--- src/rtl/latch_bank_pkg.sv ---
// Shared types for latch_bank: snapshot FSM states and the channel-index width helper.
// Build option: LATCH_BANK_TRANSPARENT_EN selects latch-transparent o_q in latch_bank.
package latch_bank_pkg;

  typedef enum logic [1:0] {
    IDLE,
    CAPTURE,
    STREAM
  } state_e;

  // Channel index width; a single channel still needs one index bit.
  function automatic int ch_width(input int n);
    return (n > 1) ? $clog2(n) : 1;
  endfunction

endpackage

--- src/rtl/latch_bank_chan.sv ---
// One latch_bank channel: gated hold register, change detector and saturating
// change counter with a capture-clear input that never drops a coincident change.
module latch_bank_chan #(
  parameter int WIDTH = 8,
  parameter int CNT_W = 8
) (
  input  logic             i_clk,
  input  logic             i_rst,
  input  logic             i_en,
  input  logic [WIDTH-1:0] i_d,
  input  logic             i_clr,
  output logic [WIDTH-1:0] o_h,
  output logic [CNT_W-1:0] o_cnt
);

  localparam logic [CNT_W-1:0] CNT_MAX = '1;

  logic change;

  assign change = i_en && (i_d != o_h);

  // NOTE: sequential state uses non-blocking assignments so every register
  // samples pre-edge values; blocking here would create order-dependent races.
  always_ff @(posedge i_clk or posedge i_rst) begin
    if (i_rst) begin
      o_h   <= '0;
      o_cnt <= '0;
    end else begin
      if (i_en) o_h <= i_d;
      // The clear restarts counting at 1 when a change lands in the capture cycle.
      if (i_clr) o_cnt <= change ? CNT_W'(1) : '0;
      else if (change && (o_cnt != CNT_MAX)) o_cnt <= o_cnt + 1'b1;
    end
  end

endmodule

--- src/rtl/latch_bank.sv ---
// Flop-based latch bank with per-channel change counters and an atomic snapshot
// streamed over valid/ready. Define LATCH_BANK_TRANSPARENT_EN for transparent o_q.
module latch_bank
  import latch_bank_pkg::*;
#(
  parameter int  WIDTH    = 8,
  parameter int  CHANNELS = 4,
  parameter int  CNT_W    = 8,
  localparam int CH_W     = ch_width(CHANNELS)
) (
  input  logic                      i_clk,
  input  logic                      i_rst,
  input  logic [CHANNELS-1:0]       i_en,
  input  logic [CHANNELS*WIDTH-1:0] i_d,
  output logic [CHANNELS*WIDTH-1:0] o_q,
  input  logic                      i_snap_req,
  output logic                      o_snap_busy,
  output logic                      o_sv,
  input  logic                      i_sr,
  output logic [CNT_W+WIDTH-1:0]    o_sdata,
  output logic [CH_W-1:0]           o_sch,
  output logic                      o_slast
);

  localparam int              SW       = CNT_W + WIDTH;
  localparam logic [CH_W-1:0] LAST_IDX = CH_W'(CHANNELS - 1);

  logic [WIDTH-1:0] hold   [CHANNELS];
  logic [CNT_W-1:0] cnt    [CHANNELS];
  logic [SW-1:0]    shadow [CHANNELS];

  state_e          state_q, state_d;
  logic [CH_W-1:0] idx_q, idx_d;
  logic            capture;

  for (genvar c = 0; c < CHANNELS; c++) begin : g_chan
    latch_bank_chan #(
      .WIDTH(WIDTH),
      .CNT_W(CNT_W)
    ) u_chan (
      .i_clk (i_clk),
      .i_rst (i_rst),
      .i_en  (i_en[c]),
      .i_d   (i_d[c*WIDTH +: WIDTH]),
      .i_clr (capture),
      .o_h   (hold[c]),
      .o_cnt (cnt[c])
    );

`ifdef LATCH_BANK_TRANSPARENT_EN
    assign o_q[c*WIDTH +: WIDTH] = i_en[c] ? i_d[c*WIDTH +: WIDTH] : hold[c];
`else
    assign o_q[c*WIDTH +: WIDTH] = hold[c];
`endif
  end

  always_ff @(posedge i_clk or posedge i_rst) begin
    if (i_rst) begin
      state_q <= IDLE;
      idx_q   <= '0;
    end else begin
      state_q <= state_d;
      idx_q   <= idx_d;
    end
  end

  // NOTE: defaults first so every path assigns every output; a missing branch
  // would otherwise infer a latch.
  always_comb begin
    state_d = state_q;
    idx_d   = idx_q;
    capture = 1'b0;
    case (state_q)
      IDLE: if (i_snap_req) state_d = CAPTURE;
      CAPTURE: begin
        capture = 1'b1;
        idx_d   = '0;
        state_d = STREAM;
      end
      STREAM: begin
        if (i_sr) begin
          if (idx_q == LAST_IDX) begin
            idx_d   = '0;
            state_d = IDLE;
          end else begin
            idx_d = idx_q + 1'b1;
          end
        end
      end
      default: state_d = IDLE;
    endcase
  end

  // NOTE: the shadow array is reset on purpose: a mid-stream reset must leave no
  // stale snapshot behind, so it stays in flops rather than a RAM macro.
  always_ff @(posedge i_clk or posedge i_rst) begin
    if (i_rst) begin
      for (int c = 0; c < CHANNELS; c++) shadow[c] <= '0;
    end else if (capture) begin
      for (int c = 0; c < CHANNELS; c++) shadow[c] <= {cnt[c], hold[c]};
    end
  end

  assign o_snap_busy = (state_q != IDLE);
  assign o_sv        = (state_q == STREAM);
  assign o_sdata     = o_sv ? shadow[idx_q] : '0;
  assign o_sch       = idx_q;
  assign o_slast     = o_sv && (idx_q == LAST_IDX);

endmodule

--- config.mk ---
export PLATFORM = asap7
export DESIGN_NAME = latch_bank
export DESIGN_NICKNAME = d
export VERILOG_FILES = /design/src/rtl/latch_bank_pkg.sv /design/src/rtl/latch_bank_chan.sv /design/src/rtl/latch_bank.sv
export SDC_FILE = /design/constraint.sdc
export NUM_CORES = 1
export LEC_CHECK = 0
export ABC_AREA = 1
export BUFFER_PORTS_ARGS = -buffer_cell BUFx2_ASAP7_75t_R
export CORE_AREA = 2 2 17.2 17.4
export CORNER = BC
export CTS_BUF_LIST = BUFx16f_ASAP7_75t_R
export DETAILED_ROUTE_END_ITERATION = 10
export DIE_AREA = 0 0 19.2 19.4
export PLACE_DENSITY = 0.78
export SYNTH_ARGS = -nofsm -noshare
export SYNTH_HDL_FRONTEND = slang
export SYNTH_HIERARCHICAL = 1
export SYNTH_MINIMUM_KEEP_SIZE = 0
export SYNTH_SLANG_ARGS = --single-unit
--- constraint.sdc ---
# times in ps, capacitances in fF
create_clock -name i_clk -period 260 [get_ports i_clk]
set_input_delay 39 -clock i_clk [delete_from_list [all_inputs] [get_ports i_clk]]
set_output_delay 39 -clock i_clk [all_outputs]
set_load 3 [all_outputs]
==> out/qor.yml, run 1 <==
cells_and_area:
  drive_above_1_share_pct: 24.75
  area_delta_synth_final_pct: 15.49
  nets: 1138
  diodes: 0
synth:
  synth_seq_cells: 132
  synthTopCellsByArea: "DFFASRHQNx1 (40%), NOR2x1 (9.7%), AOI21x1 (7.2%)"
  synth_top_cell_by_area: "DFFASRHQNx1"
  yosys-top-cells-count: "NOR2x1 (139), DFFASRHQNx1 (132), INVx1 (111)"
  synth-main-ff-cell: "DFFASRHQNx1"
  avgSynthCellArea_um2: 0.1419
  yosys_warnings: 36
  netlist_area_um2: 125.1
  yosysUniqueCellTypes: 27
  synth_top_area_share_pct: 39.99
  ys_seq_area_share_pct: 39.99
  async_reset_ff_share_pct: 100.0
  yosys.cell_count.top_type: "NOR2x1"
  synthCells: 882
die:
  die-area_um2: 372.5
  die_y_um: 19.40
  rows: 56
  fp.dieW_um: 19.20
  core_area_um2: 228.6
  io_pins: 93
  start_util_pct: 54.73
sta:
  clock_skew_ps: 12.97
  slew_viol_final: 0
  setup_violations: 0
  hold_viol: 0
  tightestPinTransition_ps: 117.3
  period_share_pct: 95.52
  fin_crit_ps: 248.3
  fmax_mhz: 4027
  rsz0062_at_grt: "false"
  fin_setup_tns_ps: 0
  max_slew_margin_pct: 63.34
global_routing:
  grt_max_degree: 40
  grt_pass1_wl_mm: 3.928
  grt_pass1_vias: 7485
  gr-total-overflow: 0
  grt_use_total_pct: 8.121
route:
  wl_m2_um: 903
  viasPerCell: 6.611
  wl_per_cell_um: 2.007
  postRouteAntennaNets: 0
  route.m4.wl_um: 219
  dr_total_vias: 8085
  drc_errors: 0
  drtPass1Iterations: 4
  wl_m3_mm: 1.271
  routed_wl_mm: 2.454
  first_iter_violations: 179
worst_setup_path:
  cp.required_ps: 221
  cp_data_arrival_time_ps: 209
  r2r_setup_slack_ps: 45
  r2r_end: "g_chan[0].u_chan/o_cnt[2]"
  cp_max_fo: 18
  r2r_cells: 7
  r2r-start: "state_q[1]"
  worstSetupPathType: "reg2out"
  cp-end-kind: "output pin"
  start_kind: "flip-flop"
min_path:
  whs_path_depth: 2
  hold_class: "in2reg"
  hold_path.startpoint: "i_d[27]"
  worstHoldEndpoint: "g_chan[3].u_chan/o_h[3]"
clock_tree:
  cts.clk_slew.worst_paths_ps: 10
  cts_tree: "done"
  cts_resized: 0
  cts_made_buffers: 17
  root_buffer: "BUFx16f"
  cts_sinks: 132
  clock_latency_ps: 55
  clock_path_buffers: 2
  htreeDepth: 4
pwr:
  power_density_nw_per_um2: 26380
  p_leak_nw: 72.19
  p_total_w: 0.003811
  vdd_drop_max_uv: 11020
job:
  maxCapViolCount: 0
placement:
  port_buffers: 92
  place.gp.congestion: 0.5597
  dpl.hpwl_mm: 1.891
outcome:
  status: "complete, no violations"
==> stage by stage <==
| step | instance area, um2 | hold WS (ps) | utilization (%) | cells | setup WS (ps) |
|---|---|---|---|---|---|
| 6_report | 144.5 | 0.5148 | 63.21 | 1223 | 11.65 |
| 2_1_floorplan | 130.7 | 38.87 | - | 1009 | 50.38 |
| 3_5_place_dp | 137.6 | 42.24 | 60.18 | 1187 | 53.00 |
| 5_1_grt | 144.5 | 0.1374 | 63.21 | 1223 | 2.691 |
| 3_3_place_gp | 137.6 | 41.72 | 60.18 | 1187 | 55.65 |
| 4_1_cts | 144.2 | 3.503 | 63.06 | 1219 | 8.143 |
==> how the worst max path moves through the flow <==
| stage | cells after the start | slack (ps) | start | to |
|---|---|---|---|---|
| 2_1_floorplan | 10 | 50 | state_q[1] | g_chan[0].u_chan/o_cnt[2] |
| 3_3_place_gp | 7 | 56 | state_q[1] | g_chan[3].u_chan/o_cnt[2] |
| 3_5_place_dp | 7 | 53 | state_q[1] | g_chan[3].u_chan/o_cnt[2] |
| 4_1_cts | 5 | 8 | state_q[0] | o_sdata[8] |
| 5_1_grt | 4 | 3 | state_q[1] | o_sdata[4] |
| 6_report | 4 | 12 | state_q[1] | o_sdata[6] |
==> report_power, final <==
part	internal, W	switching (W)
Sequential	0.000919	0.000235
Clock	0.000628	0.000383
Combinational	0.000675	0.000971
==> what timing repair did <==
| action | CTS | global route |
|---|---|---|
| hold buffers | 0 | 1 |
| setup buffers | 0 | 3 |
| setup endpoints to repair | 0 | 12 |
| hold endpoints to repair | 0 | 1 |
==> registers in the layout (all words and copies together) (netlist names) <==
name                 cells
g_chan.u_chan/o_cnt     32
state_q                  2
g_chan.u_chan/o_h       32
o_sch                    2
shadow                  64
==> cells in the final DEF, fill, tap and decap left out, types with 12 or more instances in the layout <==
| cell type | n |
|---|---|
| NAND2x1 | 55 |
| NAND3x1 | 13 |
| AO21x1 | 100 |
| XOR2x2 | 44 |
| XNOR2x2 | 33 |
| INVx1 | 110 |
| BUFx2 | 93 |
| NAND2x2 | 12 |
| AOI21x1 | 77 |
| BUFx16f | 17 |
| NOR2x1 | 139 |
| TIEHIx1 | 132 |
| BUFx3 | 12 |
| OAI21x1 | 64 |
| DFFASRHQNx1 | 132 |
| NOR2x2 | 14 |
==> layer usage <==
layer | GRT usage [%] | vias to the layer above | part of all wire [%]
M3 | 16.91 | 435 | 52
M6 | 0 | 0 | 0
M7 | 0 | - | 0
M5 | 1.919 | 0 | 2.4
M2 | 18.20 | 4522 | 37
M4 | 2.515 | 62 | 8.9
M1 | - | 3066 | -
==> logic make-up after synthesis <==
family	Yosys count	share of synthesized area (%)
other	5	0.1748
buffers and inverters	163	8.355
XOR/XNOR	77	9.869
flip-flops	132	39.99
AO/OA/AOI/OAI	250	20.87
AND/OR/NAND/NOR	255	20.74
==> worst max-delay path, cell delays in order (launching register included) <==
cell,delay [ps]
DFFASRHQNx1,65
NOR2x2,28
INVx4,26
AOI21x1,12
BUFx2,20
==> final cells by class <==
cell class	instances	area (um2)
Clock buffer	17	5.453
Clock inverter	15	1.123
Fill cell	1204	84.11
Inverter	123	5.876
Multi-Input combinational cell	582	64.41
Sequential cell	132	50.04
Tap cell	112	3.266
Tie cell	132	5.774
Timing Repair Buffer	110	8.558
Note: power is estimated with default switching activity, not from simulation.
==> inputs of run 2 (changes only) <==
--- a/config.mk
+++ b/config.mk
@@ -5,14 +5,14 @@
 export SDC_FILE = /design/constraint.sdc
 export NUM_CORES = 1
 export LEC_CHECK = 0
-export ABC_AREA = 1
-export BUFFER_PORTS_ARGS = -buffer_cell BUFx2_ASAP7_75t_R
-export CORE_AREA = 2 2 17.2 17.4
+export CAP_MARGIN = 20
+export CORE_AREA = 2 2 16 16.2
 export CORNER = BC
 export CTS_BUF_LIST = BUFx16f_ASAP7_75t_R
 export DETAILED_ROUTE_END_ITERATION = 10
-export DIE_AREA = 0 0 19.2 19.4
-export PLACE_DENSITY = 0.78
+export DIE_AREA = 0 0 18 18.2
+export DONT_BUFFER_PORTS = 1
+export PLACE_DENSITY = 0.74
 export SYNTH_ARGS = -nofsm -noshare
 export SYNTH_HDL_FRONTEND = slang
 export SYNTH_HIERARCHICAL = 1
==> out/qor.yml, run 2 <==
clock_tree:
  cts.clk_slew.worst_paths_ps: 9
  htreeDepth: 4
  cts_hold_buf: 33
  cts_resized: 0
  clock_path_buffers: 2
  cts_sinks: 132
  cts_made_buffers: 17
  root_buffer: "BUFx16f"
  clock_latency_ps: 47
  cts_setup_buffers: 0
  cts_tree: "done"
global_routing:
  gr-usage-m2_pct: 18.57
  gr-total-overflow: 0
  grt_use_m4_pct: 2.889
  grt_pass1_wl_mm: 3.413
  grtUsagem3_pct: 15.76
  grt_max_degree: 69
  grt_pass1_vias: 6519
  grt-busiest-layer: "M2"
  grt_use_total_pct: 8.101
route:
  route.m4.wl_um: 256
  routed_wl_mm: 2.157
  drc_errors: 0
  viasPerCell: 7.093
  drtPass1Iterations: 4
  first_iter_violations: 220
  postRouteAntennaNets: 0
  dr_total_vias: 7043
  wl_per_cell_um: 2.172
  wl_m2_um: 776
  wl_m3_mm: 1.026
die:
  rows: 52
  die_y_um: 18.20
  start_util_pct: 53.98
  die-area_um2: 327.6
  core_area_um2: 195.6
  fp.dieW_um: 18
  io_pins: 93
placement:
  place.gp.congestion: 0.5829
  port_buffers: 0
  postPlaceCellArea_um2: 111.1
  dp.cells: 928
  dpl.hpwl_mm: 1.613
cells_and_area:
  final_cell_count_no_fill: 993
  num-fill-cells: 960
  regMostFlops: "shadow"
  final_cell_area_um2: 120.1
  nets: 916
  drive_above_1_share_pct: 29.36
  diodes: 0
  final_core_util_pct: 61.41
  largestRegisters: "shadow: 64 flops, g_chan.u_chan/o_cnt: 32 flops, g_chan.u_chan/o_h: 32 flops"
  largest_register_ffs: 64
  final_cell_mix: "DFFASRHQNx1 (132), TIEHIx1 (132), OA21x2 (120)"
  area_delta_synth_final_pct: 13.77
sta:
  fin_setup_tns_ps: 0
  clock_skew_ps: 4.706
  period_share_pct: 97.98
  hold_viol: 0
  max_slew_margin_pct: 61.75
  rsz0062_at_grt: "false"
  setup_violations: 0
  slew_viol_final: 0
  tightestPinTransition_ps: 122.4
  fmax_mhz: 3925
  fin_crit_ps: 254.7
worst_setup_path:
  cp.required_ps: 221
  start_kind: "flip-flop"
  critPathBufInv: 1
  cp_data_arrival_time_ps: 216
  worstPathCellList: "BUFx6f, OA211x2, OA21x2"
  cp_max_fo: 68
  crit_path_top_delay_cell: "OA211x2"
  path_delay_family: "compound AO/OA/AOI/OAI gates"
  cp-end-kind: "output pin"
  slowest_delay_ps: 45
  worstSetupPathType: "reg2out"
synth:
  synthTopCellsByArea: "DFFASRHQNx1 (47%), OA21x2 (12%), NAND2x1 (8.1%)"
  synth_top_cell_by_area: "DFFASRHQNx1"
  yosys_warnings: 36
  synth_top_area_share_pct: 47.39
  synthCells: 726
  yosys-top-cells-count: "DFFASRHQNx1 (132), OA21x2 (120), INVx1 (112)"
  synth_seq_cells: 132
  ys_seq_area_share_pct: 47.39
  netlist_area_um2: 105.6
  yosysUniqueCellTypes: 31
  synth-main-ff-cell: "DFFASRHQNx1"
  async_reset_ff_share_pct: 100.0
  avgSynthCellArea_um2: 0.1454
  yosys.cell_count.top_type: "DFFASRHQNx1"
outcome:
  status: "complete, no violations"
pwr:
  power_density_nw_per_um2: 31350
  vdd_drop_max_uv: 11460
  p_total_w: 0.003766
  p_leak_nw: 59.95
min_path:
  hold_class: "in2async"
job:
  maxCapViolCount: 0
==> run 2: changes by cell type after synthesis, moves of 44 or more <==
cell,before,now
NOR2x1,139,8
OA21x2,9,120
AO21x1,100,3
AOI21x1,77,0
OR3x1,0,50
OA211x2,0,48
OAI21x1,64,20
XOR2x2,44,0
==> run 2: cells by family after synthesis <==
| kind of cell | Yosys count | share of synthesized area, % |
|---|---|---|
| AOI/OAI and AO/OA | 201 | 20.74 |
| and+or+nand+nor | 202 | 17.30 |
| xor gates and xnor gates | 36 | 5.965 |
| buffers and inverters | 150 | 8.395 |
| DFF | 132 | 47.39 |
| other | 5 | 0.2071 |
==> run 2: layout make-up <==
class	count	area [um2]	share of cell area (%)
inverters	115	5.132	4.272
well taps	104	3.033	2.525
clock buffers	17	5.453	4.539
tie cells	132	5.774	4.806
flip-flops and latches	132	50.04	41.66
clock inverters	15	1.123	0.9346
repair buffers	39	3.106	2.585
multi-input cells	439	46.47	38.68
==> run 2: metal layers <==
layer | vias up | part of all wire [%]
M1 | 2508 | -
M2 | 3950 | 36
M3 | 515 | 48
M4 | 70 | 12
M5 | 0 | 4.5
M6 | 0 | 0
M7 | - | 0
==> run 2: path summary, 6_finish.rpt <==
check	start	end	slack, ps	depth (start not counted)
max reg2reg	state_q[1]	g_chan[0].u_chan/o_cnt[0]	39	5
min in group i_clk	i_en[1]	g_chan[1].u_chan/o_cnt[0]	4	2
max in group asynchronous	i_rst	o_sch[1]	182	2
min reg2reg	shadow[33]	shadow[33]	49	2
max	o_sch[0]	o_sdata[14]	5	3
min	i_rst	g_chan[2].u_chan/o_h[0]	3	1
==> run 2: worst register-to-register path, stage by stage, from the launching register on <==
cell and delay, ps:
DFFASRHQNx1 64, NAND2x2 23, INVx2 34, INVx1 42, AO22x1 27, OA21x2 16
==> run 2: report_power, final <==
group / switching [W] / total, W / internal (W)
Sequential: 0.000234 / 0.00134 / 0.00110
Combinational: 0.000731 / 0.00144 / 0.000706
Clock: 0.000371 / 0.000992 / 0.000622
==> run 2: through the flow <==
step                      worst slack [ps]  hold WS (ps)
after floorplan                      72.55         38.87
after global placement               51.42         40.01
after detailed placement             45.88         39.98
after CTS                            9.377         2.524
after global routing                 1.239         1.830
final                                5.254         3.111
==> inputs of run 3 (changes only) <==
--- a/config.mk
+++ b/config.mk
@@ -12,7 +12,10 @@
 export DETAILED_ROUTE_END_ITERATION = 10
 export DIE_AREA = 0 0 18 18.2
 export DONT_BUFFER_PORTS = 1
+export HOLD_SLACK_MARGIN = 5.0
+export MAX_ROUTING_LAYER = M5
 export PLACE_DENSITY = 0.74
+export SKIP_LAST_GASP = 1
 export SYNTH_ARGS = -nofsm -noshare
 export SYNTH_HDL_FRONTEND = slang
 export SYNTH_HIERARCHICAL = 1
==> out/qor.yml, run 3 (synthesis gave the netlist of run 2 again) <==
outcome:
  status: "complete, no violations"
min_path:
  hold_class: "in2reg"
die:
  io_pins: 93
  die_y_um: 18.20
  die-area_um2: 327.6
  rows: 52
  start_util_pct: 53.98
  core_area_um2: 195.6
  fp.dieW_um: 18
placement:
  place.gp.congestion: 0.6291
  port_buffers: 0
  dpl.hpwl_mm: 1.604
clock_tree:
  cts_tree: "done"
  clock_latency_ps: 48
  root_buffer: "BUFx16f"
  clock_path_buffers: 2
  cts_setup_buffers: 0
  cts_made_buffers: 17
  htreeDepth: 4
  cts_sinks: 132
  cts.clk_slew.worst_paths_ps: 9
sta:
  tightestPinTransition_ps: 113.0
  period_share_pct: 96.88
  clock_skew_ps: 4.751
  fin_crit_ps: 251.9
  slew_viol_final: 0
  fin_setup_tns_ps: 0
  fmax_mhz: 3970
  hold_viol: 0
  rsz0062_at_grt: "false"
  max_slew_margin_pct: 64.67
  hold_ws_ps: 5.993
  setup_violations: 0
route:
  wl_per_cell_um: 2.159
  drc_errors: 0
  postRouteAntennaNets: 0
  dr_total_vias: 6992
  viasPerCell: 6.930
  routed_wl_mm: 2.178
  drtPass1Iterations: 4
  first_iter_violations: 229
global_routing:
  grt_pass1_wl_mm: 3.406
  grt_max_degree: 69
  gr-total-overflow: 0
  grt_use_total_pct: 10.57
  grt_pass1_vias: 6405
cells_and_area:
  largestRegisters: "shadow: 64 flops, g_chan.u_chan/o_cnt: 32 flops, g_chan.u_chan/o_h: 32 flops"
  final_cell_mix: "DFFASRHQNx1 (132), TIEHIx1 (132), OA21x2 (120)"
  nets: 933
  final_core_util_pct: 61.96
  area_delta_synth_final_pct: 14.79
  drive_above_1_share_pct: 30.39
  diodes: 0
  regMostFlops: "shadow"
  largest_register_ffs: 64
pwr:
  p_total_w: 0.003763
  vdd_drop_max_uv: 10370
  p_leak_nw: 60.60
  power_density_nw_per_um2: 31040
worst_setup_path:
  path_delay_family: "compound AO/OA/AOI/OAI gates"
  cp_max_fo: 68
  critPathBufInv: 1
  crit_path_top_delay_cell: "DFFASRHQNx1"
  worstSetupPathType: "reg2out"
  cp-end-kind: "output pin"
  critical_path.startpoint: "o_sch[0]"
  r2r_end: "g_chan[0].u_chan/o_cnt[0]"
  r2r_cells: 5
  cp.required_ps: 221
  cp_data_arrival_time_ps: 213
  cp.depth: 4
  r2r-start: "state_q[1]"
  slowest_delay_ps: 41
  start_kind: "flip-flop"
  worstPathCellList: "BUFx6f, NAND2x1, OA211x2, OA21x2"
  cp-endpoint: "o_sdata[5]"
  r2r_setup_slack_ps: 35
job:
  maxCapViolCount: 0
run 3: cell types whose count changed in the layout (fill, tap and decap cells not counted), sizes merged:
cell / before / now
INV: 130 / 129
BUF: 56 / 73
run 3: worst min path at each step:
stage | start | endpoint | cells after the start
6_report | i_d[6] | g_chan[0].u_chan/o_h[6] | 2
5_1_grt | i_d[3] | g_chan[0].u_chan/o_h[3] | 2
4_1_cts | i_d[24] | g_chan[3].u_chan/o_h[0] | 2
3_5_place_dp | i_snap_req | state_q[0] | 1
3_3_place_gp | i_snap_req | state_q[0] | 1
2_1_floorplan | i_snap_req | state_q[0] | 1
run 3: cell type report:
cell class | count | area [um2]
clock buffers | 17 | 5.453
clock inverters | 14 | 0.9477
fillers | 972 | 74.40
inverters | 115 | 5.147
multi-input cells | 439 | 46.47
flip-flops and latches | 132 | 50.04
well taps | 104 | 3.033
tie cells | 132 | 5.774
repair buffers | 56 | 4.345
run 3: power by group:
group	internal, W	switching, W	total [W]
clock network	0.000617	0.000359	0.000976
registers	0.00110	0.000238	0.00134
logic	0.000712	0.000734	0.00145
total	0.00243	0.00133	0.00376
run 3: repair_timing:
action | 4_1_cts | 5_1_grt
gates resized for setup | 0 | 1
setup endpoints to repair | 0 | 1
endpoints found under the hold margin | 105 | 0
hold buffers | 50 | 0
run 3: stage by stage:
step | instances | cell area, um2 | setup slack, ps
floorplan | 853 | 111.1 | 72.55
global placement | 928 | 111.1 | 51.51
detailed placement | 928 | 111.1 | 44.68
CTS | 1009 | 121.2 | 7.846
global route | 1009 | 121.2 | 1.761
finish | 1009 | 121.2 | 8.117
run 3: routing by layer:
layer	global-route usage, %	up-vias	wire (um)
M1	-	2537	-
M7	-	-	0
M4	3.116	60	259
M3	15.43	475	1022
M5	2.361	0	97
M2	18.93	3920	798
M6	-	0	0
